File: src/rtl/oversampling_detector_pkg.sv
// Shared types and sizes for the oversampling level-change detector.
//   DEFAULT_WIDTH : default oversampled word width (samples per parallel word)
//   IDX_W         : width of a sample index for the default word width
//   word_t        : one oversampled word at the default width
//   bit_idx_t     : one sample index at the default width
package oversampling_detector_pkg;

   localparam int unsigned DEFAULT_WIDTH = 64;
   localparam int unsigned IDX_W         = 6;

   typedef logic [DEFAULT_WIDTH-1:0] word_t;
   typedef logic [IDX_W-1:0]         bit_idx_t;

endpackage : oversampling_detector_pkg

File: src/rtl/oversampling_first_set_encoder.sv
// Combinational lowest-set-bit finder.
// Ports:
//   i_vec : WIDTH-bit vector to search
//   o_idx : index of the lowest set bit (0 when none is set)
//   o_any : high when at least one bit of i_vec is set
module oversampling_first_set_encoder #(
   parameter int unsigned WIDTH = 64
) (
   input  logic [WIDTH-1:0]         i_vec,
   output logic [$clog2(WIDTH)-1:0] o_idx,
   output logic                     o_any
);

   localparam int unsigned IDX_W = $clog2(WIDTH);

   // Scan from the top down so the last hit is the lowest index.
   always_comb begin
      o_idx = '0;
      o_any = 1'b0;
      for (int i = int'(WIDTH) - 1; i >= 0; i--) begin
         if (i_vec[i]) begin
            o_idx = IDX_W'(i);
            o_any = 1'b1;
         end
      end
   end

endmodule : oversampling_first_set_encoder

File: src/rtl/oversampling_iserdes_detector.sv
// Detects net level changes in a stream of oversampled parallel words and
// reports the index of the first sample at the new level.
// Optional build macro:
//   OVERSAMPLING_DETECTOR_INPUT_REG_EN : adds an input register (latency 3
//                                        instead of 2)
// Ports:
//   CLK_PARALLEL  : parallel-word clock, all logic on the rising edge
//   RESET_N       : asynchronous active-low reset
//   PARALLEL_IN   : oversampled word, bit 0 oldest, bit WIDTH-1 newest
//   CHANGED_FLAG  : one-cycle pulse per reported level change
//   CHANGED_BIT   : index of the first changed sample (0 when no flag)
//   CHANGED_VALUE : new level (0 when no flag)
module oversampling_iserdes_detector
   import oversampling_detector_pkg::*;
#(
   parameter int unsigned WIDTH = DEFAULT_WIDTH
) (
   input  logic                     CLK_PARALLEL,
   input  logic                     RESET_N,
   input  logic [WIDTH-1:0]         PARALLEL_IN,
   output logic                     CHANGED_FLAG,
   output logic [$clog2(WIDTH)-1:0] CHANGED_BIT,
   output logic                     CHANGED_VALUE
);

   logic [WIDTH-1:0]         w_word;
   logic                     w_word_vld;
   logic [$clog2(WIDTH)-1:0] w_idx;
   logic                     w_any;

   logic                     r_state;
   logic                     r_primed;
   logic [WIDTH-1:0]         r_s1_diff;
   logic                     r_s1_chg;
   logic                     r_s1_val;

`ifdef OVERSAMPLING_DETECTOR_INPUT_REG_EN
   logic [WIDTH-1:0] r_in;
   logic             r_in_vld;

   // Input register; r_in_vld keeps the reset value of r_in from priming STATE.
   always_ff @(posedge CLK_PARALLEL or negedge RESET_N) begin
      if (!RESET_N) begin
         r_in     <= '0;
         r_in_vld <= 1'b0;
      end else begin
         r_in     <= PARALLEL_IN;
         r_in_vld <= 1'b1;
      end
   end

   assign w_word     = r_in;
   assign w_word_vld = r_in_vld;
`else
   assign w_word     = PARALLEL_IN;
   assign w_word_vld = 1'b1;
`endif

   // Stage 1: level state, difference vector and net-change decision.
   // The first word after reset only primes STATE.
   always_ff @(posedge CLK_PARALLEL or negedge RESET_N) begin
      if (!RESET_N) begin
         r_state   <= 1'b0;
         r_primed  <= 1'b0;
         r_s1_diff <= '0;
         r_s1_chg  <= 1'b0;
         r_s1_val  <= 1'b0;
      end else if (w_word_vld) begin
         r_state   <= w_word[WIDTH-1];
         r_primed  <= 1'b1;
         r_s1_diff <= w_word ^ {WIDTH{r_state}};
         r_s1_chg  <= r_primed & (w_word[WIDTH-1] ^ r_state);
         r_s1_val  <= w_word[WIDTH-1];
      end
   end

   oversampling_first_set_encoder #(
      .WIDTH (WIDTH)
   ) u_first_set (
      .i_vec (r_s1_diff),
      .o_idx (w_idx),
      .o_any (w_any)
   );

   // Stage 2: registered report; index and value are forced to 0 without a flag.
   always_ff @(posedge CLK_PARALLEL or negedge RESET_N) begin
      if (!RESET_N) begin
         CHANGED_FLAG  <= 1'b0;
         CHANGED_BIT   <= '0;
         CHANGED_VALUE <= 1'b0;
      end else begin
         CHANGED_FLAG  <= r_s1_chg & w_any;
         CHANGED_BIT   <= r_s1_chg ? w_idx : '0;
         CHANGED_VALUE <= r_s1_chg & r_s1_val;
      end
   end

endmodule : oversampling_iserdes_detector

File: config.mk
export PLATFORM = ihp-sg13g2
export DESIGN_NAME = oversampling_iserdes_detector
export DESIGN_NICKNAME = d
export VERILOG_FILES = /design/src/rtl/oversampling_detector_pkg.sv /design/src/rtl/oversampling_first_set_encoder.sv /design/src/rtl/oversampling_iserdes_detector.sv
export SDC_FILE = /design/constraint.sdc
export NUM_CORES = 1
export LEC_CHECK = 0
export BUFFER_PORTS_ARGS = -buffer_cell sg13g2_buf_2
export CAP_MARGIN = 30
export CORE_MARGIN = 20
export CORE_UTILIZATION = 41
export DETAILED_ROUTE_END_ITERATION = 8
export SLEW_MARGIN = 20
export SYNTH_ARGS = -nofsm -noshare
export SYNTH_HDL_FRONTEND = slang
export SYNTH_SLANG_ARGS = --single-unit
File: constraint.sdc
create_clock -name CLK_PARALLEL -period 1.2 [get_ports CLK_PARALLEL]
set_input_delay 0.12 -clock CLK_PARALLEL [delete_from_list [all_inputs] [get_ports CLK_PARALLEL]]
set_output_delay 0.12 -clock CLK_PARALLEL [all_outputs]
set_load 0.1 [all_outputs]
# After elaboration in Yosys (flattened, before gate mapping)
# Index checks and enable logic that the tools add are counted.
# Widths: inputs -> output; s select.
dict set report word_totals {
  regBits 75
  input_bits 66
  out_inout_bits 8
  elab_cells 141
}
dict set report classes {
  mux 129
  n_bitwise 5
}
# cell count
set ops {}
lappend ops {{$mux 6} 65}
lappend ops {{$mux 1} 64}
lappend ops {{$xor 64x64->64} 1}
lappend ops {{$and 1x1->1} 3}
lappend ops {{$xor 1x1->1} 1}

# Depth between registers and ports, before layout
# Gate-level depths: netlist of run 1.
dict set report logic_depth {
  depth_word 65
  depth_mapped 6
  mapped_depth_nobuf 6
}

# Cells and area by module
# From an unflattened synthesis of run 1, not the netlist that was laid out.
dict set report hier_totals {
  cells_unflattened 309
  area_unflattened_um2 6515.5
}
# mod instances cells_per_inst area_each_um2 seq_area_each_um2
set modules_own_cells {}
lappend modules_own_cells {oversampling_iserdes_detector 1 156 5009.6 3674.2}
lappend modules_own_cells {oversampling_first_set_encoder 1 153 1506.0 0.0}

# Worst setup path before layout of run 1
# Ideal clock, no wire load.
dict set report synth_path {
  kind {reg2reg}
  start {register r_s1_diff[59]}
  end {register CHANGED_BIT[2]}
  setup_time_ps 123
  t_arrival_ps 784
  required_time_ps 1077
  slack_ps 293
  stages_incl_launch_ff 7
  path_buffers 0
  synth_period_minus_slack_ps 907
  path_cell_list {dfrbpq_1 or4_1 o21ai_1 a21oi_1 o21ai_1 nand3_1 a21oi_1}
}
dict set report synth_via {
  elab_chain_len 61
}
# item line
set synth_rtl {}
lappend synth_rtl {{start: declaration} oversampling_iserdes_detector.sv:33} ;# logic [WIDTH-1:0] r_s1_diff;
lappend synth_rtl {{start signal: assignment} oversampling_iserdes_detector.sv:71} ;# r_s1_diff <= w_word ^ {WIDTH{r_state}};
lappend synth_rtl {{$mux 6 (60 in series)} oversampling_first_set_encoder.sv:21} ;# if (i_vec[i]) begin
lappend synth_rtl {{$mux 6} oversampling_iserdes_detector.sv:93} ;# CHANGED_BIT <= r_s1_chg ? w_idx : '0;
lappend synth_rtl {{end signal: assignment} oversampling_iserdes_detector.sv:93}
lappend synth_rtl {{end: declaration} oversampling_iserdes_detector.sv:22} ;# output logic [$clog2(WIDTH)-1:0] CHANGED_BIT,
# Every way passes these cells.

# Final worst setup path of run 1
# Ends and elaborated chain as after synthesis.

==> run summary, run 1 <==
### Setup path
* **CP Max Fanout** 5
* **reg-to-reg slack, setup** 0.15 ns
* **kind of end point of the critical path** register
* **Worst Path Class, Setup** reg2reg
* **critical path data arrival time** 1.26 ns
* **required time at the endpoint of the critical path** 1.41 ns
* **kind of start point of the critical path** register

### Floorplanning
* **die outline height** 163.3 um
* **Std-Cell Core Area** 14400 sq um
* **standard-cell rows** 31
* **tap cell instance count** 0
* **Initial Util** 43.28%
* **Die Wd** 163.3 um
* **io pins** 74
* **Die Outline Area** 26660 sq um

### Clock network
* **cts bufs inserted** 17
* **Max Root-Sink Buffers** 2
* **CTS tree** built
* **insertion delay to the later sink of the worst-skew pair** 0.33 ns
* **TritonCTS Sinks** 75
* **H-tree Lvls** 4
* **clock tree root buffer cell** sg13g2_buf_4
* **clock transition at the registers of the reported paths** 0.03 ns
* **post-cts gate resize count** 0

### GRT
* **GRT Util Overall** 6.030%
* **maximum number of pins on one net before global-route repair** 17
* **initial antenna violation count** 0
* **GRT Residual Overflow** 0
* **first-pass GRT wire length** 17730 um
* **number of global-route vias before repair** 2880

### Hold path
* **Hold Crit Class** reg2reg

### Synthesis
* **Area contributors post-synth** sg13g2_dfrbpq_1 59%, sg13g2_xor2_1 15%, sg13g2_o21ai_1 3.3%
* **synthesized area per cell** 19.91 sq um
* **area leader, netlist** sg13g2_dfrbpq_1
* **Synth warnings** 1
* **Post-Synthesis Net Count** 379
* **number of different library cells in the post-synthesis netlist** 25
* **register bit total from synthesis** 75
* **fraction of synthesized cell area taken by the top area cell type** 58.95%
* **list of most frequent post-synthesis cells** 75 x sg13g2_dfrbpq_1, 64 x sg13g2_xor2_1, 23 x sg13g2_o21ai_1
* **portion of the post-synthesis area used by sequential elements** 58.95%
* **most frequent cell after synthesis** sg13g2_dfrbpq_1
* **number of instances in the synthesized netlist** 313
* **flip-flop cell with the highest count after synthesis** sg13g2_dfrbpq_1
* **post-synth design cell area** 6232 sq um

### Run
* **max-capacitance violation count** 0

### Routing
* **sum of Metal4 wire segment lengths after detailed routing** 95 um
* **residual antenna-violating net count after detailed routing** 0
* **# DRC** 0
* **detailed-routing iteration count for the pre-antenna-repair pass** 4
* **Routed Metal3 length** 4521 um
* **routed via count divided by cell count** 5.412
* **WL final** 11460 um
* **DRC violation total after the first TritonRoute iteration** 84
* **wire length the detailed router placed on Metal2** 6840 um
* **overall via count from detail_route** 2668
* **average wire length per cell after detail routing** 23.24 um

### Timing
* **number of max-fanout violations in the final report** 1
* **fin crit period** 1.050 ns
* **ratio of final minimum period to clock period** 87.47%
* **Total Neg Setup Slack** 0 ns
* **worst slew margin relative to its limit** 87.78%
* **unrepaired setup endpoints after global routing** false
* **total setup violations reported at the end of the flow** 0
* **final count of hold timing violations** 0
* **actual slew at the worst max-slew pin** 0.3065 ns
* **count of pins over their slew limit** 0
* **final worst clock skew** 0.005900 ns
* **Fmax achieved** 952.7 MHz

### Final layout
* **n_diodes** 0
* **Nets** 556
* **ratio of cells with drive above 1 in the final layout** 21.50%
* **fin area** 8544 sq um
* **growth of design area from synthesis to finish** 37.09%

### Run status
* **violated checks** max-fanout violations
* **result of the run** finished with violations

### Pwr
* **leakage component of the power** 0.4325 uW
* **power density over the cells** 692.1 nW/um^2
* **Max IR drop VDD** 5.259 mV

### Placed design
* **standard cell area after detailed placement** 7063 sq um
* **number of I/O port buffers** 73
* **final estimated routing congestion in global placement** 0.5193
* **post-DP HPWL** 8544 um

==> kinds of logic (layout without fill, tap and decap cells) <==
| kind of cell | after synthesis | after routing | share of synthesized area (%) |
|---|---|---|---|
| buf+inv | 26 | 206 | 2.649 |
| compound gates | 48 | 48 | 7.307 |
| simple gates | 99 | 99 | 16.07 |
| flops | 75 | 75 | 58.95 |
| xor+xnor | 64 | 64 | 14.91 |
| other cells | 1 | 1 | 0.1164 |
==> through the flow <==
stage	power [uW]	util, %	worst slack, ns	cells	hold slack [ns]
floorplan	3962	-	0.2928	313	0.1522
global placement	4164	49.05	0.1669	406	0.2303
detailed placement	4177	49.05	0.1640	406	0.2326
CTS	5943	59.22	0.1442	492	0.02516
global route	6109	59.34	0.03455	493	0.2420
finish	5913	59.34	0.1503	493	0.2545
==> power breakdown <==
group,switching (uW),internal (uW),total [uW]
Clock,621,1020,1640
Combinational,242,328,570
Sequential,124,3580,3710
==> worst max-delay path, cell delays in order (launching register included) <==
cell and delay, ns:
sg13g2_dfrbpq_1 0.21, sg13g2_or4_1 0.22, sg13g2_o21ai_1 0.11, sg13g2_a21oi_1 0.09, sg13g2_o21ai_1 0.12, sg13g2_nand3_1 0.11, sg13g2_a21oi_1 0.08
==> timing repair <==
item                      4_1_cts  5_1_grt
hold buffers                   64        1
setup buffers                   0        0
hold endpoints to repair       65        2
==> placed cells by master (no fill, tap or decap) <==
cell type             instances
sg13g2_a21o_1                 1
sg13g2_a21oi_1               21
sg13g2_a221oi_1               3
sg13g2_and2_1                 7
sg13g2_and4_1                 2
sg13g2_buf_1                 19
sg13g2_buf_2                 79
sg13g2_buf_4                  2
sg13g2_buf_8                 17
sg13g2_dfrbpq_1              75
sg13g2_dlygate4sd3_1         65
sg13g2_inv_1                 24
sg13g2_nand2_1                6
sg13g2_nand2b_1               5
sg13g2_nand3_1                9
sg13g2_nand3b_1               1
sg13g2_nand4_1                2
sg13g2_nor2_1                22
sg13g2_nor2b_1                6
sg13g2_nor3_1                14
sg13g2_nor4_1                 8
sg13g2_nor4_2                 8
sg13g2_o21ai_1               23
sg13g2_or2_1                  5
sg13g2_or3_1                  1
sg13g2_or4_1                  3
sg13g2_tiehi                  1
sg13g2_xor2_1                64
==> sequential cells by signal, indices dropped and copies added, names as in the netlist <==
register	count
r_s1_val	1
r_primed	1
CHANGED_FLAG	1
CHANGED_VALUE	1
r_s1_diff	64
r_s1_chg	1
CHANGED_BIT	6
==> layer usage <==
metal | vias up | GRT usage [%] | share of wire, %
Metal2 | 1163 | 16.35 | 60
Metal4 | 0 | 0 | 0.83
Metal5 | - | 0 | 0
Metal1 | 1480 | - | -
Metal3 | 25 | 8.693 | 39
==> area by class of cell <==
cell class | count | area [sq um]
inverter | 19 | 103.4
clock buffer | 17 | 391.9
multi-input combinational | 211 | 2386
sequential | 75 | 3674
timing repair buffer | 165 | 1954
clock inverter | 5 | 27.22
fill | 739 | 5855
tie | 1 | 7.258
==> worst paths after layout <==
kind | startpoint | to | depth (start not counted)
max | r_s1_diff[59] | CHANGED_BIT[2] | 6
min | r_primed | r_s1_chg | 1
max reg2reg | r_s1_diff[59] | CHANGED_BIT[2] | 6
min reg2reg | r_primed | r_s1_chg | 1
max in group asynchronous | RESET_N | r_s1_diff[43] | 4
min in group asynchronous | RESET_N | r_s1_diff[16] | 2
(Power assumes the default switching activity.)
==> run 2, diff against run 1 <==
--- a/config.mk
+++ b/config.mk
@@ -7,9 +7,9 @@
 export LEC_CHECK = 0
 export BUFFER_PORTS_ARGS = -buffer_cell sg13g2_buf_2
 export CAP_MARGIN = 30
-export CORE_MARGIN = 20
 export CORE_UTILIZATION = 41
 export DETAILED_ROUTE_END_ITERATION = 8
+export GPL_TIMING_DRIVEN = 0
 export SLEW_MARGIN = 20
 export SYNTH_ARGS = -nofsm -noshare
 export SYNTH_HDL_FRONTEND = slang
==> run summary, run 2 (same netlist as run 1, synthesis figures left out) <==
### GRT
* **Metal2 track demand over resource in global routing** 17.45%, +1.1 points
* **number of global-route vias before repair** 2891, +0.38%
* **GRT Util Overall** 6.482%, +0.45 points
* **GRT Residual Overflow** 0, unchanged
* **initial antenna violation count** 0, unchanged
* **first-pass GRT wire length** 17980 um, +1.4%
* **Metal3 Track Usage GR** 9.390%, +0.70 points
* **maximum number of pins on one net before global-route repair** 17, unchanged
* **Metal4 global-route usage** 0%, unchanged
* **busiest metal layer after global routing** Metal2

### Final layout
* **commonest non-fill, non-tap cells in the layout** 86 x sg13g2_buf_2, 75 x sg13g2_dfrbpq_1, 64 x sg13g2_xor2_1, 64 x sg13g2_dlygate4sd3_1, 24 x sg13g2_inv_1
* **growth of design area from synthesis to finish** 36.65%
* **n_diodes** 0, unchanged
* **most common cell after layout, fill and taps aside** sg13g2_buf_2
* **Top reg by flops** r_s1_diff
* **layout filler cell count** 757, +2.4%
* **share of the core filled with cells in the final layout** 57.30%, -2.0 points
* **largest registers** r_s1_diff (64), CHANGED_BIT (6)
* **Nets** 555, -0.18%
* **flip-flop count of the largest register, all copies and words added** 64, unchanged
* **footprint of the flip-flops and latches** 3674 sq um, unchanged
* **multi-input combinational cell area** 2386 sq um, unchanged
* **ratio of cells with drive above 1 in the final layout** 22.56%, +1.1 points

### Routing
* **# DRC** 0, unchanged
* **routed via count divided by cell count** 5.506, +1.7%
* **DRC violation total after the first TritonRoute iteration** 206, +150%
* **overall via count from detail_route** 2709, +1.5%
* **WL final** 11390 um, -0.58%
* **detailed-routing iteration count for the pre-antenna-repair pass** 4, unchanged
* **sum of Metal4 wire segment lengths after detailed routing** 240 um, +150%
* **wire length the detailed router placed on Metal2** 6576 um, -3.9%
* **Routed Metal3 length** 4562 um, +0.91%
* **average wire length per cell after detail routing** 23.15 um, -0.38%
* **residual antenna-violating net count after detailed routing** 0, unchanged

### Clock network
* **cts bufs inserted** 17, unchanged
* **TritonCTS Sinks** 75, unchanged
* **CTS tree** built
* **clock transition at the registers of the reported paths** 0.03 ns, about the same
* **clock tree root buffer cell** sg13g2_buf_4
* **H-tree Lvls** 4, unchanged
* **Max Root-Sink Buffers** 2, unchanged
* **insertion delay to the later sink of the worst-skew pair** 0.33 ns, about the same
* **post-CTS setup repair buffer count** 0, unchanged

### Hold path
* **Hold Crit Class** reg2reg

### Timing
* **unrepaired setup endpoints after global routing** false
* **final worst clock skew** 0.004801 ns, -0.001100 ns
* **worst-case setup margin in the final layout** 0.1035 ns, -0.04676 ns
* **Fmax achieved** 912.0 MHz, -4.3%
* **number of max-fanout violations in the final report** 1, unchanged
* **worst slew margin relative to its limit** 85.33%, -2.4 points
* **final count of hold timing violations** 0, unchanged
* **fin crit period** 1.096 ns, +0.04676 ns
* **ratio of final minimum period to clock period** 91.37%, +3.9 points
* **actual slew at the worst max-slew pin** 0.3677 ns, +0.06122 ns
* **total setup violations reported at the end of the flow** 0, unchanged
* **count of pins over their slew limit** 0, unchanged

### Run status
* **result of the run** finished with violations
* **violated checks** max-fanout violations

### Run
* **max-capacitance violation count** 0, unchanged

### Floorplanning
* **standard-cell rows** 32, +3.2%
* **Initial Util** 41.93%, -1.4 points
* **Die Outline Area** 25060 sq um, -6.0%
* **Die Wd** 158.3 um, -3.1%
* **die outline height** 158.3 um, -3.1%
* **Std-Cell Core Area** 14860 sq um, +3.2%
* **tap cell instance count** 0, unchanged
* **io pins** 74, unchanged

### Setup path
* **CP cell instances** buf_1, buf_2, buf_2, buf_2, xor2_1
* **CP Max Fanout** 8, +3
* **critical path data arrival time** 1.29 ns, +0.03 ns
* **master of the slowest instance on the critical path** sg13g2_dfrbpq_1
* **kind of start point of the critical path** register
* **required time at the endpoint of the critical path** 1.40 ns, about the same
* **most prevalent standard cell on the critical path** sg13g2_buf_2
* **Worst Path Class, Setup** reg2reg
* **kind of end point of the critical path** register
* **Worst path max stage delay** 0.19 ns, -0.03 ns

### Pwr
* **power density over the cells** 694.7 nW/um^2, +0.37%
* **leakage component of the power** 0.4670 uW, +8.0%
* **Max IR drop VDD** 12.01 mV, +130%

### Placed design
* **number of I/O port buffers** 73, unchanged
* **placement-stage worst setup slack** -0.08628 ns, -0.2503 ns
* **final estimated routing congestion in global placement** 0.5146, -0.91%
* **post-DP HPWL** 8305 um, -2.8%

run 2: cell type report:
class	instances	share of cell area [%]
Inverter	19	1.214
Multi-Input combinational cell	211	28.01
Clock inverter	5	0.3196
Timing Repair Buffer	157	21.90
Buffer	7	0.7243
Clock buffer	17	4.602
Tie cell	1	0.08522
Sequential cell	75	43.14
run 2: worst paths after layout:
| path | startpoint | end | slack (ns) | cells past startpoint |
|---|---|---|---|---|
| min reg2reg | r_primed | r_s1_chg | 0.26 | 1 |
| max reg2reg | r_s1_val | r_s1_diff[8] | 0.10 | 5 |
| max | r_s1_val | r_s1_diff[8] | 0.10 | 5 |
| min | r_primed | r_s1_chg | 0.26 | 1 |
| max in group asynchronous | RESET_N | r_s1_diff[8] | 0.35 | 5 |
| min in group asynchronous | RESET_N | r_s1_diff[61] | 0.27 | 3 |
run 2: critical path, delay by kind of cell, from the launching register on:
kind,cells,cell delay [ns]
buffers and inverters,4,0.62
DFF,1,0.19
xor gates and xnor gates,1,0.15
run 2: metal layers:
| metal | up-vias | part of all wire (%) |
|---|---|---|
| Metal5 | - | 0.097 |
| Metal2 | 1191 | 58 |
| Metal1 | 1474 | - |
| Metal4 | 3 | 2.1 |
| Metal3 | 41 | 40 |
run 2: timing repair:
item                                    in CTS  in global routing
gates resized for setup                      1                  6
endpoints found under the setup margin      32                 48
hold endpoints to repair                    65                  0
hold buffers                                64                  0
run 2: power by group:
part           internal, uW  switching, uW  total [uW]
clock network          1020            625        1640
logic                   325            247         572
registers              3580            121        3700
run 2: metrics by stage:
step | power, uW | setup TNS (ns) | std cells | instance area, sq um | hold WS [ns]
floorplan | 3962 | 0 | 313 | 6232 | 0.1522
global placement | 4144 | -2.004 | 386 | 6895 | 0.2246
detailed placement | 4167 | -1.906 | 404 | 7025 | 0.2315
CTS | 5947 | 0 | 490 | 8491 | 0.2565
global route | 6137 | 0 | 492 | 8517 | 0.2558
finish | 5916 | 0 | 492 | 8517 | 0.2550
